==> src/rtl/ssd_digit_mux.sv <==
// ssd_digit_mux
// Qualifies raw keypad presses and shifts each accepted key into a two-digit
// buffer. It also drives the SSD digit select and presents the selected
// digit nibble to disp_ctrl.
//
// Ports:
//   clk         system clock, all logic on the rising edge
//   rst         asynchronous, active-high reset
//   key_val     decoded key code from keypad_decoder
//   key_valid   high while keypad_decoder reports a pressed key
//   clear       single-cycle pulse, zeroes both digits on the next edge
//   auto_mux    1 = chip_sel toggled by the refresh counter, 0 = manual
//   sel_toggle  single-cycle pulse, toggles chip_sel in manual mode only
//   disp_val    selected digit nibble (left when chip_sel=1, else right)
//   chip_sel    digit select, 0 = right digit, 1 = left digit
//   key_event   one-cycle pulse when a key is accepted
//   digit_right most recently accepted key
//   digit_left  previously accepted key
module ssd_digit_mux #(
  parameter int CLK_FREQ   = 125_000_000,
  parameter int REFRESH_HZ = 1000,
  parameter int HOLD_MS    = 20
) (
  input  logic       clk,
  input  logic       rst,
  input  logic [3:0] key_val,
  input  logic       key_valid,
  input  logic       clear,
  input  logic       auto_mux,
  input  logic       sel_toggle,
  output logic [3:0] disp_val,
  output logic       chip_sel,
  output logic       key_event,
  output logic [3:0] digit_right,
  output logic [3:0] digit_left
);

  localparam int DIV  = CLK_FREQ / REFRESH_HZ;
  localparam int HOLD = (CLK_FREQ / 1000) * HOLD_MS;
  localparam int RW   = (DIV > 1) ? $clog2(DIV) : 1;
  localparam int HW   = $clog2(HOLD + 1);

  localparam logic [RW-1:0] REF_LAST  = RW'(DIV - 1);
  localparam logic [HW-1:0] HOLD_MAX  = HW'(HOLD);
  localparam logic [HW-1:0] HOLD_LAST = HW'(HOLD - 1);
  localparam logic [HW-1:0] CNT_ONE   = HW'(1);

  typedef enum logic [1:0] {
    IDLE,
    QUALIFY,
    CAPTURED,
    RELEASE
  } state_e;

  state_e        state_q, state_d;
  logic [3:0]    cand_q, cand_d;
  logic [HW-1:0] cnt_q, cnt_d;
  logic [3:0]    digit_right_q, digit_right_d;
  logic [3:0]    digit_left_q, digit_left_d;
  logic          key_event_q, key_event_d;
  logic          chip_sel_q, chip_sel_d;
  logic [RW-1:0] ref_cnt_q, ref_cnt_d;
  logic          capture;
  logic          ref_wrap;

  // State register and all datapath flops. Reset is asynchronous so a
  // partially qualified key is dropped the moment rst rises.
  always_ff @(posedge clk or posedge rst) begin
    if (rst) begin
      state_q       <= IDLE;
      cand_q        <= '0;
      cnt_q         <= '0;
      digit_right_q <= '0;
      digit_left_q  <= '0;
      key_event_q   <= 1'b0;
      chip_sel_q    <= 1'b0;
      ref_cnt_q     <= '0;
    end else begin
      state_q       <= state_d;
      cand_q        <= cand_d;
      cnt_q         <= cnt_d;
      digit_right_q <= digit_right_d;
      digit_left_q  <= digit_left_d;
      key_event_q   <= key_event_d;
      chip_sel_q    <= chip_sel_d;
      ref_cnt_q     <= ref_cnt_d;
    end
  end

  // Next-state logic of the key qualifier. The hold counter counts stable
  // cycles and reaching HOLD on this edge is what triggers the capture or
  // the return to IDLE. It never goes past HOLD.
  always_comb begin
    state_d = state_q;
    cand_d  = cand_q;
    cnt_d   = cnt_q;
    capture = 1'b0;
    case (state_q)
      IDLE: begin
        if (key_valid) begin
          state_d = QUALIFY;
          cand_d  = key_val;
          cnt_d   = CNT_ONE;
        end
      end
      QUALIFY: begin
        if (!key_valid) begin
          state_d = IDLE;
          cnt_d   = '0;
        end else if (key_val != cand_q) begin
          // A changing code restarts the window with the new candidate.
          cand_d = key_val;
          cnt_d  = CNT_ONE;
        end else if (cnt_q >= HOLD_LAST) begin
          state_d = CAPTURED;
          cnt_d   = HOLD_MAX;
          capture = 1'b1;
        end else begin
          cnt_d = cnt_q + CNT_ONE;
        end
      end
      CAPTURED: begin
        // Holding the key never re-captures, so there is no auto-repeat.
        if (!key_valid) begin
          state_d = RELEASE;
          cnt_d   = CNT_ONE;
        end
      end
      RELEASE: begin
        if (key_valid) begin
          // Release bounce: back to CAPTURED without a new capture.
          state_d = CAPTURED;
        end else if (cnt_q >= HOLD_LAST) begin
          state_d = IDLE;
          cnt_d   = HOLD_MAX;
        end else begin
          cnt_d = cnt_q + CNT_ONE;
        end
      end
      default: begin
        state_d = IDLE;
        cnt_d   = '0;
      end
    endcase
  end

  // Output and datapath logic: the digit shift register (clear has priority
  // over a coincident capture, but the event still pulses), the free-running
  // refresh counter, and the chip_sel toggling for both modes.
  always_comb begin
    digit_right_d = digit_right_q;
    digit_left_d  = digit_left_q;
    key_event_d   = capture;
    ref_wrap      = (ref_cnt_q == REF_LAST);
    ref_cnt_d     = ref_wrap ? '0 : ref_cnt_q + RW'(1);
    chip_sel_d    = chip_sel_q;

    if (clear) begin
      digit_right_d = '0;
      digit_left_d  = '0;
    end else if (capture) begin
      digit_left_d  = digit_right_q;
      digit_right_d = cand_q;
    end

    if (auto_mux) begin
      if (ref_wrap) chip_sel_d = ~chip_sel_q;
    end else if (sel_toggle) begin
      chip_sel_d = ~chip_sel_q;
    end
  end

  assign chip_sel    = chip_sel_q;
  assign key_event   = key_event_q;
  assign digit_right = digit_right_q;
  assign digit_left  = digit_left_q;
  assign disp_val    = chip_sel_q ? digit_left_q : digit_right_q;

endmodule

==> config.mk <==
export PLATFORM = asap7
export DESIGN_NAME = ssd_digit_mux
export DESIGN_NICKNAME = d
export VERILOG_FILES = /design/src/rtl/ssd_digit_mux.sv
export SDC_FILE = /design/constraint.sdc
export NUM_CORES = 1
export LEC_CHECK = 0
export BUFFER_PORTS_ARGS = -buffer_cell BUFx2_ASAP7_75t_R
export CELL_PAD_IN_SITES_DETAIL_PLACEMENT = 0
export CELL_PAD_IN_SITES_GLOBAL_PLACEMENT = 1
export CORE_AREA = 1.5 1.5 12.4 11.5
export CORNER = BC
export DETAILED_ROUTE_END_ITERATION = 8
export DIE_AREA = 0 0 13.9 13
export PLACE_DENSITY_LB_ADDON = 0.1
export SLEW_MARGIN = 15
export SYNTH_ARGS = -nofsm -noshare
export SYNTH_HDL_FRONTEND = slang
export SYNTH_SLANG_ARGS = --single-unit
==> constraint.sdc <==
# times in ps, capacitances in fF
create_clock -name clk -period 215 [get_ports clk]
set_input_delay 10.75 -clock clk [delete_from_list [all_inputs] [get_ports clk]]
set_output_delay 10.75 -clock clk [all_outputs]
set_load 0.5 [all_outputs]
==> flow_metrics.py, run 1 <==
metrics = {
    "logic_synthesis": {
        "synth_most_common_cell": "DFFASRHQNx1",
        "syn-cell-area_um2": 46.8,
        "ys.flop_type": "DFFASRHQNx1",
        "synthCells": 310,
        "ys_types": 34,
        "syn_avg_cell_area_um2": 0.151,
        "yosys.area.top_type": "DFFASRHQNx1",
        "ys_seq_area_share_pct": 44.6,
        "ys_ff_latch": 55,
        "synthTopCellsByCount": "DFFASRHQNx1, INVx1, OR3x1, OA21x2",
        "synthTopCellsByArea": "DFFASRHQNx1, XOR2x2, AOI211x1",
        "synth_async_sr_flop_share_pct": 100,
        "yosys_warnings": 1,
        "synth.top_cell.area_share_pct": 44.6,
    },
    "finish": {
        "areaGrowthSynthToFinish_pct": 25.3,
        "layout.nets": 455,
        "stdcell_count": 518,
        "layout-drive-gt1-share_pct": 40.6,
        "postLayoutCoreUtil_pct": 55.5,
        "antenna_cells": 0,
    },
    "sta": {
        "min_period_over_period_pct": 100,
        "fin_ws_ps": -0.772,
        "setup_tns_ps": -2.14,
        "worst_pin_slew_ps": 147,
        "whs_ps": -4.41,
        "max-slew-margin-rel_pct": 54.1,
        "report.final.slew_viol_count": 0,
        "final_hold_viol_count": 14,
        "period_minus_slack_ps": 216,
        "setup_violations": 3,
        "skew_ps": 4.41,
        "rsz0062_at_grt": "yes",
        "max_freq_mhz": 4630,
    },
    "floorplan": {
        "fp.dieW_um": 13.9,
        "die_y_um": 13,
        "core_um2": 106,
        "start_util_pct": 44.3,
        "ios": 24,
        "rows": 36,
        "die_area_um2": 181,
    },
    "worst_setup_path": {
        "cpMostUsedCell": "OR4x1",
        "cp_max_fo": 9,
        "crit_slowest_cell": "DFFASRHQNx1",
        "max_stage_delay_ps": 46,
        "crit_family": "simple AND/OR/NAND/NOR gates",
        "path_cells": "OR5x1 -> OR4x1 -> OR4x1 -> BUFx6f -> OAI21x1 -> AND4x2",
        "cp-start-kind": "register",
        "critPathBufInv": 1,
        "cp-end-kind": "register",
        "r2r_cells": 6,
        "critPathKind": "reg2reg",
        "cp_data_arrival_time_ps": 250,
        "worstSetupPathDepth": 6,
        "cp.required_ps": 249,
    },
    "routing": {
        "drt-vias-per-instance": 6.41,
        "ant_nets": 0,
        "drt-initial-drc-count": 99,
        "wl_per_cell_um": 1.68,
        "num_vias": 3320,
        "remaining_drc_errors": 0,
        "firstDrtPassIters": 4,
        "routed_wl_um": 871,
    },
    "run_status": {
        "violations": "hold timing, setup timing",
        "run_status": "finished with violations",
    },
    "power_and_ir_drop": {
        "peakVddDrop_mv": 4.82,
        "cellLeakagePower_nw": 33.1,
        "p_per_area_nw_per_um2": 10600,
        "p_total_mw": 0.618,
    },
    "global_routing": {
        "grt_pass1_wl_mm": 1.45,
        "grt_max_degree": 56,
        "grt_usage_pct": 6.04,
        "overflow": 0,
        "grt_pass1_vias": 3039,
    },
    "cts": {
        "path_clk_slew_ps": 23,
        "cts_tree": "done",
        "clock-root-buffer": "BUFx4",
        "insertion_delay_ps": 46,
        "cts_buffers": 5,
        "clockBufferDepth": 2,
        "htree_levels": 2,
        "cts_num_sinks": 55,
    },
    "flow_run": {
        "drv_cap": 0,
    },
    "place": {
        "dp.cells": 492,
        "gp_congestion": 0.521,
        "port_buffers": 23,
        "dp_hpwl_um": 631,
    },
    "min_path": {
        "hold_class": "in2async",
    },
}
==> flip-flops by register name, indices dropped and copies added, names as in the netlist <==
signal,cells
cnt_q,22
ref_cnt_q,17
key_event,1
digit_right,4
digit_left,4
chip_sel,1
cand_q,4
state_q,2
==> stage by stage <==
| stage | worst slack, ps | hold slack [ps] | area [µm²] |
|---|---|---|---|
| after global placement | -1.04 | 28.3 | 56.0 |
| after detailed placement | -6.94 | 28.6 | 56.0 |
| final | -0.772 | -4.41 | 58.6 |
| after global routing | -4.89 | 1.18 | 58.6 |
| after floorplan | -18.5 | 15.6 | 49.1 |
| after CTS | -8.91 | 0.154 | 58.1 |
==> power breakdown <==
part	internal, mW	switching, mW	total [mW]
clock network	0.0940	0.130	0.224
registers	0.242	0.0160	0.258
logic	0.0758	0.0603	0.136
==> final cells by class <==
type	instances	area, µm²
Sequential cell	55	20.8
Tap cell	72	2.10
Inverter	32	1.40
Clock inverter	2	0.175
Timing Repair Buffer	89	7.55
Fill cell	612	46.9
Tie cell	55	2.41
Multi-Input combinational cell	207	23.4
Clock buffer	6	0.744
==> what timing repair did <==
item	CTS	global route
setup endpoints to repair	19	26
setup buffers	2	3
hold buffers	13	0
endpoints found under the hold margin	14	0
resized for setup	1	1
pin swaps	1	2
==> cell families after synthesis <==
logic type | after synthesis | share of synthesized area, %
AND/OR/NAND/NOR | 113 | 23.2
buffers and inverters | 47 | 5.77
other | 1 | 0.0935
AO/OA/AOI/OAI | 76 | 20.1
XOR/XNOR | 18 | 6.17
flip-flops | 55 | 44.6
==> per-layer routing <==
metal / routed length (µm) / vias up / global-route usage, %
M2: 411 / 1875 / 15.5
M3: 394 / 110 / 11.2
M6: 0 / 0 / 0
M1: - / 1314 / -
M7: 0 / - / 0
M4: 44 / 21 / 1.39
M5: 21 / 0 / 1.55
==> final timing paths <==
path                                       startpoint                    end  slack (ps)
worst min register to register  cnt_q[18]$_DFFE_PP0P_  cnt_q[18]$_DFFE_PP0P_          44
min in group clk                             auto_mux   chip_sel$_DFFE_PP0P_           2
worst min-delay path                              rst  cnt_q[14]$_DFFE_PP0P_          -4
worst max-delay path             cnt_q[4]$_DFFE_PP0P_  cnt_q[19]$_DFFE_PP0P_        -0.8
max in group asynchronous                         rst  cnt_q[13]$_DFFE_PP0P_         180
worst max register to register   cnt_q[4]$_DFFE_PP0P_  cnt_q[19]$_DFFE_PP0P_        -0.8
==> placed cells by master, fill, tap and decap left out, types with 5 or more instances in the layout <==
cell type / Yosys / final
AND2x2: 11 / 11
AND3x1: 13 / 12
AND4x1: 7 / 7
AOI211x1: 10 / 10
AOI21x1: 6 / 6
BUFx2: 9 / 36
BUFx3: 4 / 48
BUFx4: 0 / 5
BUFx6f: 2 / 5
DFFASRHQNx1: 55 / 55
INVx1: 32 / 32
NAND2x1: 14 / 14
NOR2x1: 8 / 8
OA211x2: 14 / 14
OA21x2: 16 / 16
OAI21x1: 14 / 14
OAI22x1: 7 / 7
OR2x2: 13 / 13
OR3x1: 18 / 18
OR4x1: 9 / 9
OR5x1: 6 / 6
TIEHIx1: 1 / 55
XOR2x2: 14 / 14
==> worst min-delay path, stage by stage <==
cell,delay (ps)
BUFx2,10
INVx1,5
BUFx3,42
(Power assumes the default switching activity.)
==> run 2, diff against run 1 <==
--- a/config.mk
+++ b/config.mk
@@ -8,10 +8,11 @@
 export BUFFER_PORTS_ARGS = -buffer_cell BUFx2_ASAP7_75t_R
 export CELL_PAD_IN_SITES_DETAIL_PLACEMENT = 0
 export CELL_PAD_IN_SITES_GLOBAL_PLACEMENT = 1
-export CORE_AREA = 1.5 1.5 12.4 11.5
+export CORE_AREA = 1.5 1.5 12.3 11.4
 export CORNER = BC
+export CTS_BUF_LIST = BUFx4_ASAP7_75t_R
 export DETAILED_ROUTE_END_ITERATION = 8
-export DIE_AREA = 0 0 13.9 13
+export DIE_AREA = 0 0 13.8 12.9
 export PLACE_DENSITY_LB_ADDON = 0.1
 export SLEW_MARGIN = 15
 export SYNTH_ARGS = -nofsm -noshare
==> run 2 against run 1 <==
Against the previous run:
- count of clock-buffer cells in the layout decreased by 1
- largest cell class unchanged
- sequential cell count unchanged
- utilization increased by 0.84 points
- the flow still finishes with violations (hold timing, setup timing)
- combinational power about the same
==> flow_metrics.py, run 2 (synthesized netlist as in run 1, its figures left out) <==
metrics = {
    "finish": {
        "layout.nets": 460,
        "top_regs": "cnt_q (22), ref_cnt_q (17)",
        "stdcell_count": 523,
        "fin_area_um2": 58.9,
        "antenna_cells": 0,
        "largest_reg_flops": 22,
        "areaGrowthSynthToFinish_pct": 25.9,
        "layout-drive-gt1-share_pct": 41.2,
        "final_cell_mix": "DFFASRHQNx1, TIEHIx1, BUFx3",
        "top_register": "cnt_q",
    },
    "place": {
        "dp_hpwl_um": 641,
        "dp.cells": 494,
        "postPlaceCellArea_um2": 56.3,
        "port_buffers": 23,
        "gp_congestion": 0.520,
        "dp_slack_ps": -8.80,
    },
    "floorplan": {
        "core_um2": 104,
        "die_area_um2": 178,
        "fp.dieW_um": 13.8,
        "rows": 36,
        "start_util_pct": 44.8,
        "die_y_um": 12.9,
        "ios": 24,
    },
    "global_routing": {
        "grt_pass1_vias": 3120,
        "use_m2_pct": 15.4,
        "grt_max_degree": 56,
        "grt_usage_pct": 6.12,
        "grt_pass1_wl_mm": 1.47,
        "grt.m3_usage_pct": 11.6,
        "overflow": 0,
        "grt_busiest_layer": "M2",
        "grtUsagem4_pct": 1.46,
    },
    "sta": {
        "period_minus_slack_ps": 216,
        "report.final.slew_viol_count": 0,
        "max-slew-margin-rel_pct": 57.2,
        "min_period_over_period_pct": 101,
        "fin_ws_ps": -1.27,
        "setup_tns_ps": -3.03,
        "whs_ps": -4.92,
        "setup_violations": 3,
        "rsz0062_at_grt": "yes",
        "max_freq_mhz": 4620,
        "worst_pin_slew_ps": 137,
        "skew_ps": 4.44,
        "final_hold_viol_count": 8,
    },
    "cts": {
        "cts_num_sinks": 55,
        "cts_buffers": 5,
        "path_clk_slew_ps": 24,
        "insertion_delay_ps": 47,
        "clock-root-buffer": "BUFx4",
        "clockBufferDepth": 2,
        "htree_levels": 2,
        "cts_tree": "done",
    },
    "routing": {
        "remaining_drc_errors": 0,
        "num_vias": 3361,
        "routed_wl_um": 877,
        "drt-vias-per-instance": 6.43,
        "firstDrtPassIters": 3,
        "drt-initial-drc-count": 79,
        "wl_per_cell_um": 1.68,
        "ant_nets": 0,
    },
    "run_status": {
        "violations": "hold timing, setup timing",
        "run_status": "finished with violations",
    },
    "worst_setup_path": {
        "reg2reg_to": "cnt_q[20]$_DFFE_PP0P_",
        "critPathKind": "reg2reg",
        "cp-start-kind": "register",
        "cp_data_arrival_time_ps": 250,
        "r2r_setup_slack_ps": -1,
        "regToRegStartpoint": "cnt_q[7]$_DFFE_PP0P_",
        "cp-end-kind": "register",
        "r2r_cells": 6,
        "cp.required_ps": 248,
        "cp_max_fo": 6,
    },
    "power_and_ir_drop": {
        "p_per_area_nw_per_um2": 10100,
        "peakVddDrop_mv": 4.18,
        "cellLeakagePower_nw": 33.5,
    },
    "flow_run": {
        "drv_cap": 0,
    },
    "min_path": {
        "hold_class": "in2async",
    },
}
run 2: cell types whose count changed in the layout (fill, tap and decap cells not counted), sizes merged:
cell,previous run,this run
INV,34,35
BUF,95,99
run 2: area by class of cell:
class	instances	area [µm²]
clock buffer	5	0.510
tap	72	2.10
fill	585	45.6
inverter	32	1.40
sequential	55	20.8
tie	55	2.41
clock inverter	3	0.277
multi-input combinational	207	23.4
timing repair buffer	94	7.98
run 2: per-layer routing:
layer | wire length, µm | share of wire (%)
M3 | 413 | 47
M2 | 396 | 45
M4 | 50 | 5.7
M6 | 0 | 0
M5 | 16 | 1.8
M7 | 0 | 0
run 2: where the power goes:
group / leakage (nW) / internal (mW) / switching [mW] / total, mW
logic: 27.2 / 0.0768 / 0.0602 / 0.137
registers: 5.73 / 0.242 / 0.0158 / 0.258
clock network: 0.593 / 0.0671 / 0.135 / 0.202
total: 33.5 / 0.386 / 0.211 / 0.597
run 2: worst max-delay path by stage:
| stage | slack, ps | startpoint | depth (start not counted) | endpoint |
|---|---|---|---|---|
| after floorplan | -18 | cnt_q[2]$_DFFE_PP0P_ | 7 | cnt_q[14]$_DFFE_PP0P_ |
| after global placement | -4 | cnt_q[0]$_DFFE_PP0P_ | 6 | cnt_q[20]$_DFFE_PP0P_ |
| after CTS | 0.2 | cnt_q[4]$_DFFE_PP0P_ | 7 | digit_right[1]$_DFFE_PP0P_ |
| after global routing | -7 | cnt_q[7]$_DFFE_PP0P_ | 6 | cnt_q[15]$_DFFE_PP0P_ |
| after detailed placement | -9 | cnt_q[0]$_DFFE_PP0P_ | 6 | cnt_q[20]$_DFFE_PP0P_ |
| final | -1 | cnt_q[7]$_DFFE_PP0P_ | 6 | cnt_q[20]$_DFFE_PP0P_ |
run 2: timing repair:
item | in CTS | in global routing
setup buffers | 5 | 2
gates resized for setup | 0 | 2
pin swaps | 2 | 0
hold buffers | 14 | 0
endpoints found under the hold margin | 14 | 0
setup endpoints to repair | 16 | 15
run 2: critical path: stages, from the launching register on:
cell and delay (ps):
DFFASRHQNx1 49, OR4x1 32, OR4x1 33, OR4x1 35, BUFx3 21, OAI21x1 9, AND4x2 25
run 2: stage by stage:
step | util, % | power (mW)
2_1_floorplan | - | 0.359
3_5_place_dp | 53.9 | 0.393
6_report | 56.4 | 0.597
3_3_place_gp | 53.9 | 0.392
4_1_cts | 56.0 | 0.602
5_1_grt | 56.4 | 0.622
==> run 3, diff against run 2 <==
--- a/config.mk
+++ b/config.mk
@@ -5,14 +5,14 @@
 export SDC_FILE = /design/constraint.sdc
 export NUM_CORES = 1
 export LEC_CHECK = 0
-export BUFFER_PORTS_ARGS = -buffer_cell BUFx2_ASAP7_75t_R
 export CELL_PAD_IN_SITES_DETAIL_PLACEMENT = 0
 export CELL_PAD_IN_SITES_GLOBAL_PLACEMENT = 1
-export CORE_AREA = 1.5 1.5 12.3 11.4
+export CORE_AREA = 1.5 1.5 12.1 11.2
 export CORNER = BC
 export CTS_BUF_LIST = BUFx4_ASAP7_75t_R
 export DETAILED_ROUTE_END_ITERATION = 8
-export DIE_AREA = 0 0 13.8 12.9
+export DIE_AREA = 0 0 13.6 12.7
+export DONT_BUFFER_PORTS = 1
 export PLACE_DENSITY_LB_ADDON = 0.1
 export SLEW_MARGIN = 15
 export SYNTH_ARGS = -nofsm -noshare
==> run 3 against run 2 <==
Against the previous run:
- the run still ends with hold timing, setup timing unresolved
- combinational power fell by 15%
- count of clock-buffer cells in the layout is the same
- sequential cell count unchanged
- critical path depth stayed put
- non-clock buffer count is 19 lower
- die area down 3.0%
- utilization is 0.78 points higher
- final area decreased by 2.9%
- power down 5.8%
- global-route usage about the same
- final cell count fell by 4.2%
- largest cell class unchanged
- largest power group unchanged
==> flow_metrics.py, run 3 (synthesized netlist as in run 1, its figures left out) <==
metrics = {
    "worst_setup_path": {
        "critPathBufInv": 1,
        "cp-start-kind": "register",
        "crit_slowest_cell": "DFFASRHQNx1",
        "r2r_cells": 6,
        "critPathKind": "reg2reg",
        "reg2reg_to": "cnt_q[19]$_DFFE_PP0P_",
        "r2r_setup_slack_ps": -0.4,
        "cp_max_fo": 9,
        "cp-end-kind": "register",
        "regToRegStartpoint": "cnt_q[4]$_DFFE_PP0P_",
        "max_stage_delay_ps": 45,
        "path_cells": "OR5x1 -> OR4x1 -> OR4x1 -> BUFx6f -> OAI21x1 -> AND4x2",
        "cp.required_ps": 246,
        "cpMostUsedCell": "OR4x1",
        "startpoint": "cnt_q[4]$_DFFE_PP0P_",
        "cp_data_arrival_time_ps": 247,
        "crit_family": "simple AND/OR/NAND/NOR gates",
    },
    "power_and_ir_drop": {
        "p_per_area_nw_per_um2": 9830,
        "cellLeakagePower_nw": 32.2,
        "p_total_mw": 0.562,
        "peakVddDrop_mv": 3.50,
    },
    "floorplan": {
        "die_area_um2": 173,
        "die_y_um": 12.7,
        "rows": 35,
        "ios": 24,
        "fp.dieW_um": 13.6,
        "core_um2": 100,
        "start_util_pct": 46.7,
    },
    "sta": {
        "max-slew-margin-rel_pct": 57.1,
        "min_period_over_period_pct": 100,
        "report.final.slew_viol_count": 0,
        "setup_tns_ps": -0.579,
        "skew_ps": 4.21,
        "worst_pin_slew_ps": 137,
        "fin_ws_ps": -0.366,
        "whs_ps": -5.97,
        "max_freq_mhz": 4640,
        "rsz0062_at_grt": "yes",
        "period_minus_slack_ps": 215,
        "final_hold_viol_count": 6,
        "setup_violations": 2,
    },
    "cts": {
        "clock-root-buffer": "BUFx4",
        "cts_num_sinks": 55,
        "cts_buffers": 5,
        "clockBufferDepth": 2,
        "path_clk_slew_ps": 24,
        "insertion_delay_ps": 45,
        "htree_levels": 2,
        "cts_tree": "done",
    },
    "routing": {
        "firstDrtPassIters": 3,
        "num_vias": 3290,
        "ant_nets": 0,
        "drt-vias-per-instance": 6.57,
        "drt-initial-drc-count": 92,
        "remaining_drc_errors": 0,
        "routed_wl_um": 857,
        "wl_per_cell_um": 1.71,
    },
    "finish": {
        "layout-drive-gt1-share_pct": 38.5,
        "top_regs": "cnt_q (22), ref_cnt_q (17)",
        "largest_reg_flops": 22,
        "top_register": "cnt_q",
        "final_cell_mix": "DFFASRHQNx1, TIEHIx1, BUFx3",
        "layout.nets": 441,
        "areaGrowthSynthToFinish_pct": 22.2,
        "antenna_cells": 0,
        "fin_area_um2": 57.2,
    },
    "place": {
        "dp_hpwl_um": 623,
        "gp_congestion": 0.545,
        "port_buffers": 0,
        "postPlaceCellArea_um2": 54.4,
    },
    "run_status": {
        "violations": "hold timing, setup timing",
        "run_status": "finished with violations",
    },
    "global_routing": {
        "grt_usage_pct": 6.14,
        "overflow": 0,
        "grt_pass1_wl_mm": 1.41,
        "grt_max_degree": 56,
        "grt_pass1_vias": 3009,
    },
    "flow_run": {
        "drv_cap": 0,
    },
    "min_path": {
        "hold_class": "in2async",
    },
}
==> run 3: worst max path at each step <==
stage | to | slack, ps | depth (start not counted)
6_report | cnt_q[19]$_DFFE_PP0P_ | -0.4 | 6
5_1_grt | cnt_q[19]$_DFFE_PP0P_ | -5 | 6
4_1_cts | cnt_q[19]$_DFFE_PP0P_ | -2 | 6
3_5_place_dp | digit_right[3]$_DFFE_PP0P_ | -3 | 5
3_3_place_gp | cnt_q[19]$_DFFE_PP0P_ | -1 | 6
2_1_floorplan | cnt_q[14]$_DFFE_PP0P_ | -18 | 7
==> run 3: timing repair <==
action / CTS / global route
endpoints found under the setup margin: 13 / 20
endpoints found under the hold margin: 73 / 0
gates resized for setup: 0 / 2
setup buffers: 2 / 3
hold buffers: 22 / 0
pin swaps: 2 / 4
==> run 3: layer usage <==
metal / wire, µm / track usage, % / part of all wire, %
M7: 0 / 0 / 0
M6: 0 / 0 / 0
M5: 17 / 1.24 / 2.0
M4: 65 / 1.69 / 7.6
M3: 410 / 11.8 / 48
M2: 364 / 15.3 / 42
==> run 3: cell type report <==
cell class | count | area, µm²
Tie cell | 55 | 2.41
Sequential cell | 55 | 20.8
Clock inverter | 2 | 0.160
Inverter | 32 | 1.40
Fill cell | 583 | 42.9
Clock buffer | 5 | 0.510
Tap cell | 70 | 2.04
Timing Repair Buffer | 75 | 6.59
Multi-Input combinational cell | 207 | 23.2
==> run 3: power by group <==
| part | internal, mW | total (mW) | leakage [nW] | switching [mW] |
|---|---|---|---|---|
| combinational | 0.0618 | 0.116 | 26.0 | 0.0542 |
| sequential | 0.242 | 0.258 | 5.73 | 0.0163 |
| clock | 0.0621 | 0.188 | 0.495 | 0.126 |
==> run 3: metrics by stage <==
stage	instances	setup slack (ps)	utilization, %
2_1_floorplan	364	-18.5	-
3_3_place_gp	467	-1.34	54.3
3_5_place_dp	467	-2.73	54.3
4_1_cts	498	-2.12	56.9
5_1_grt	501	-4.97	57.1
6_report	501	-0.366	57.1
==> run 3: worst min-delay path, delay by kind of cell <==
kind	cells	cell delay [ps]
buffers and inverters	3	57
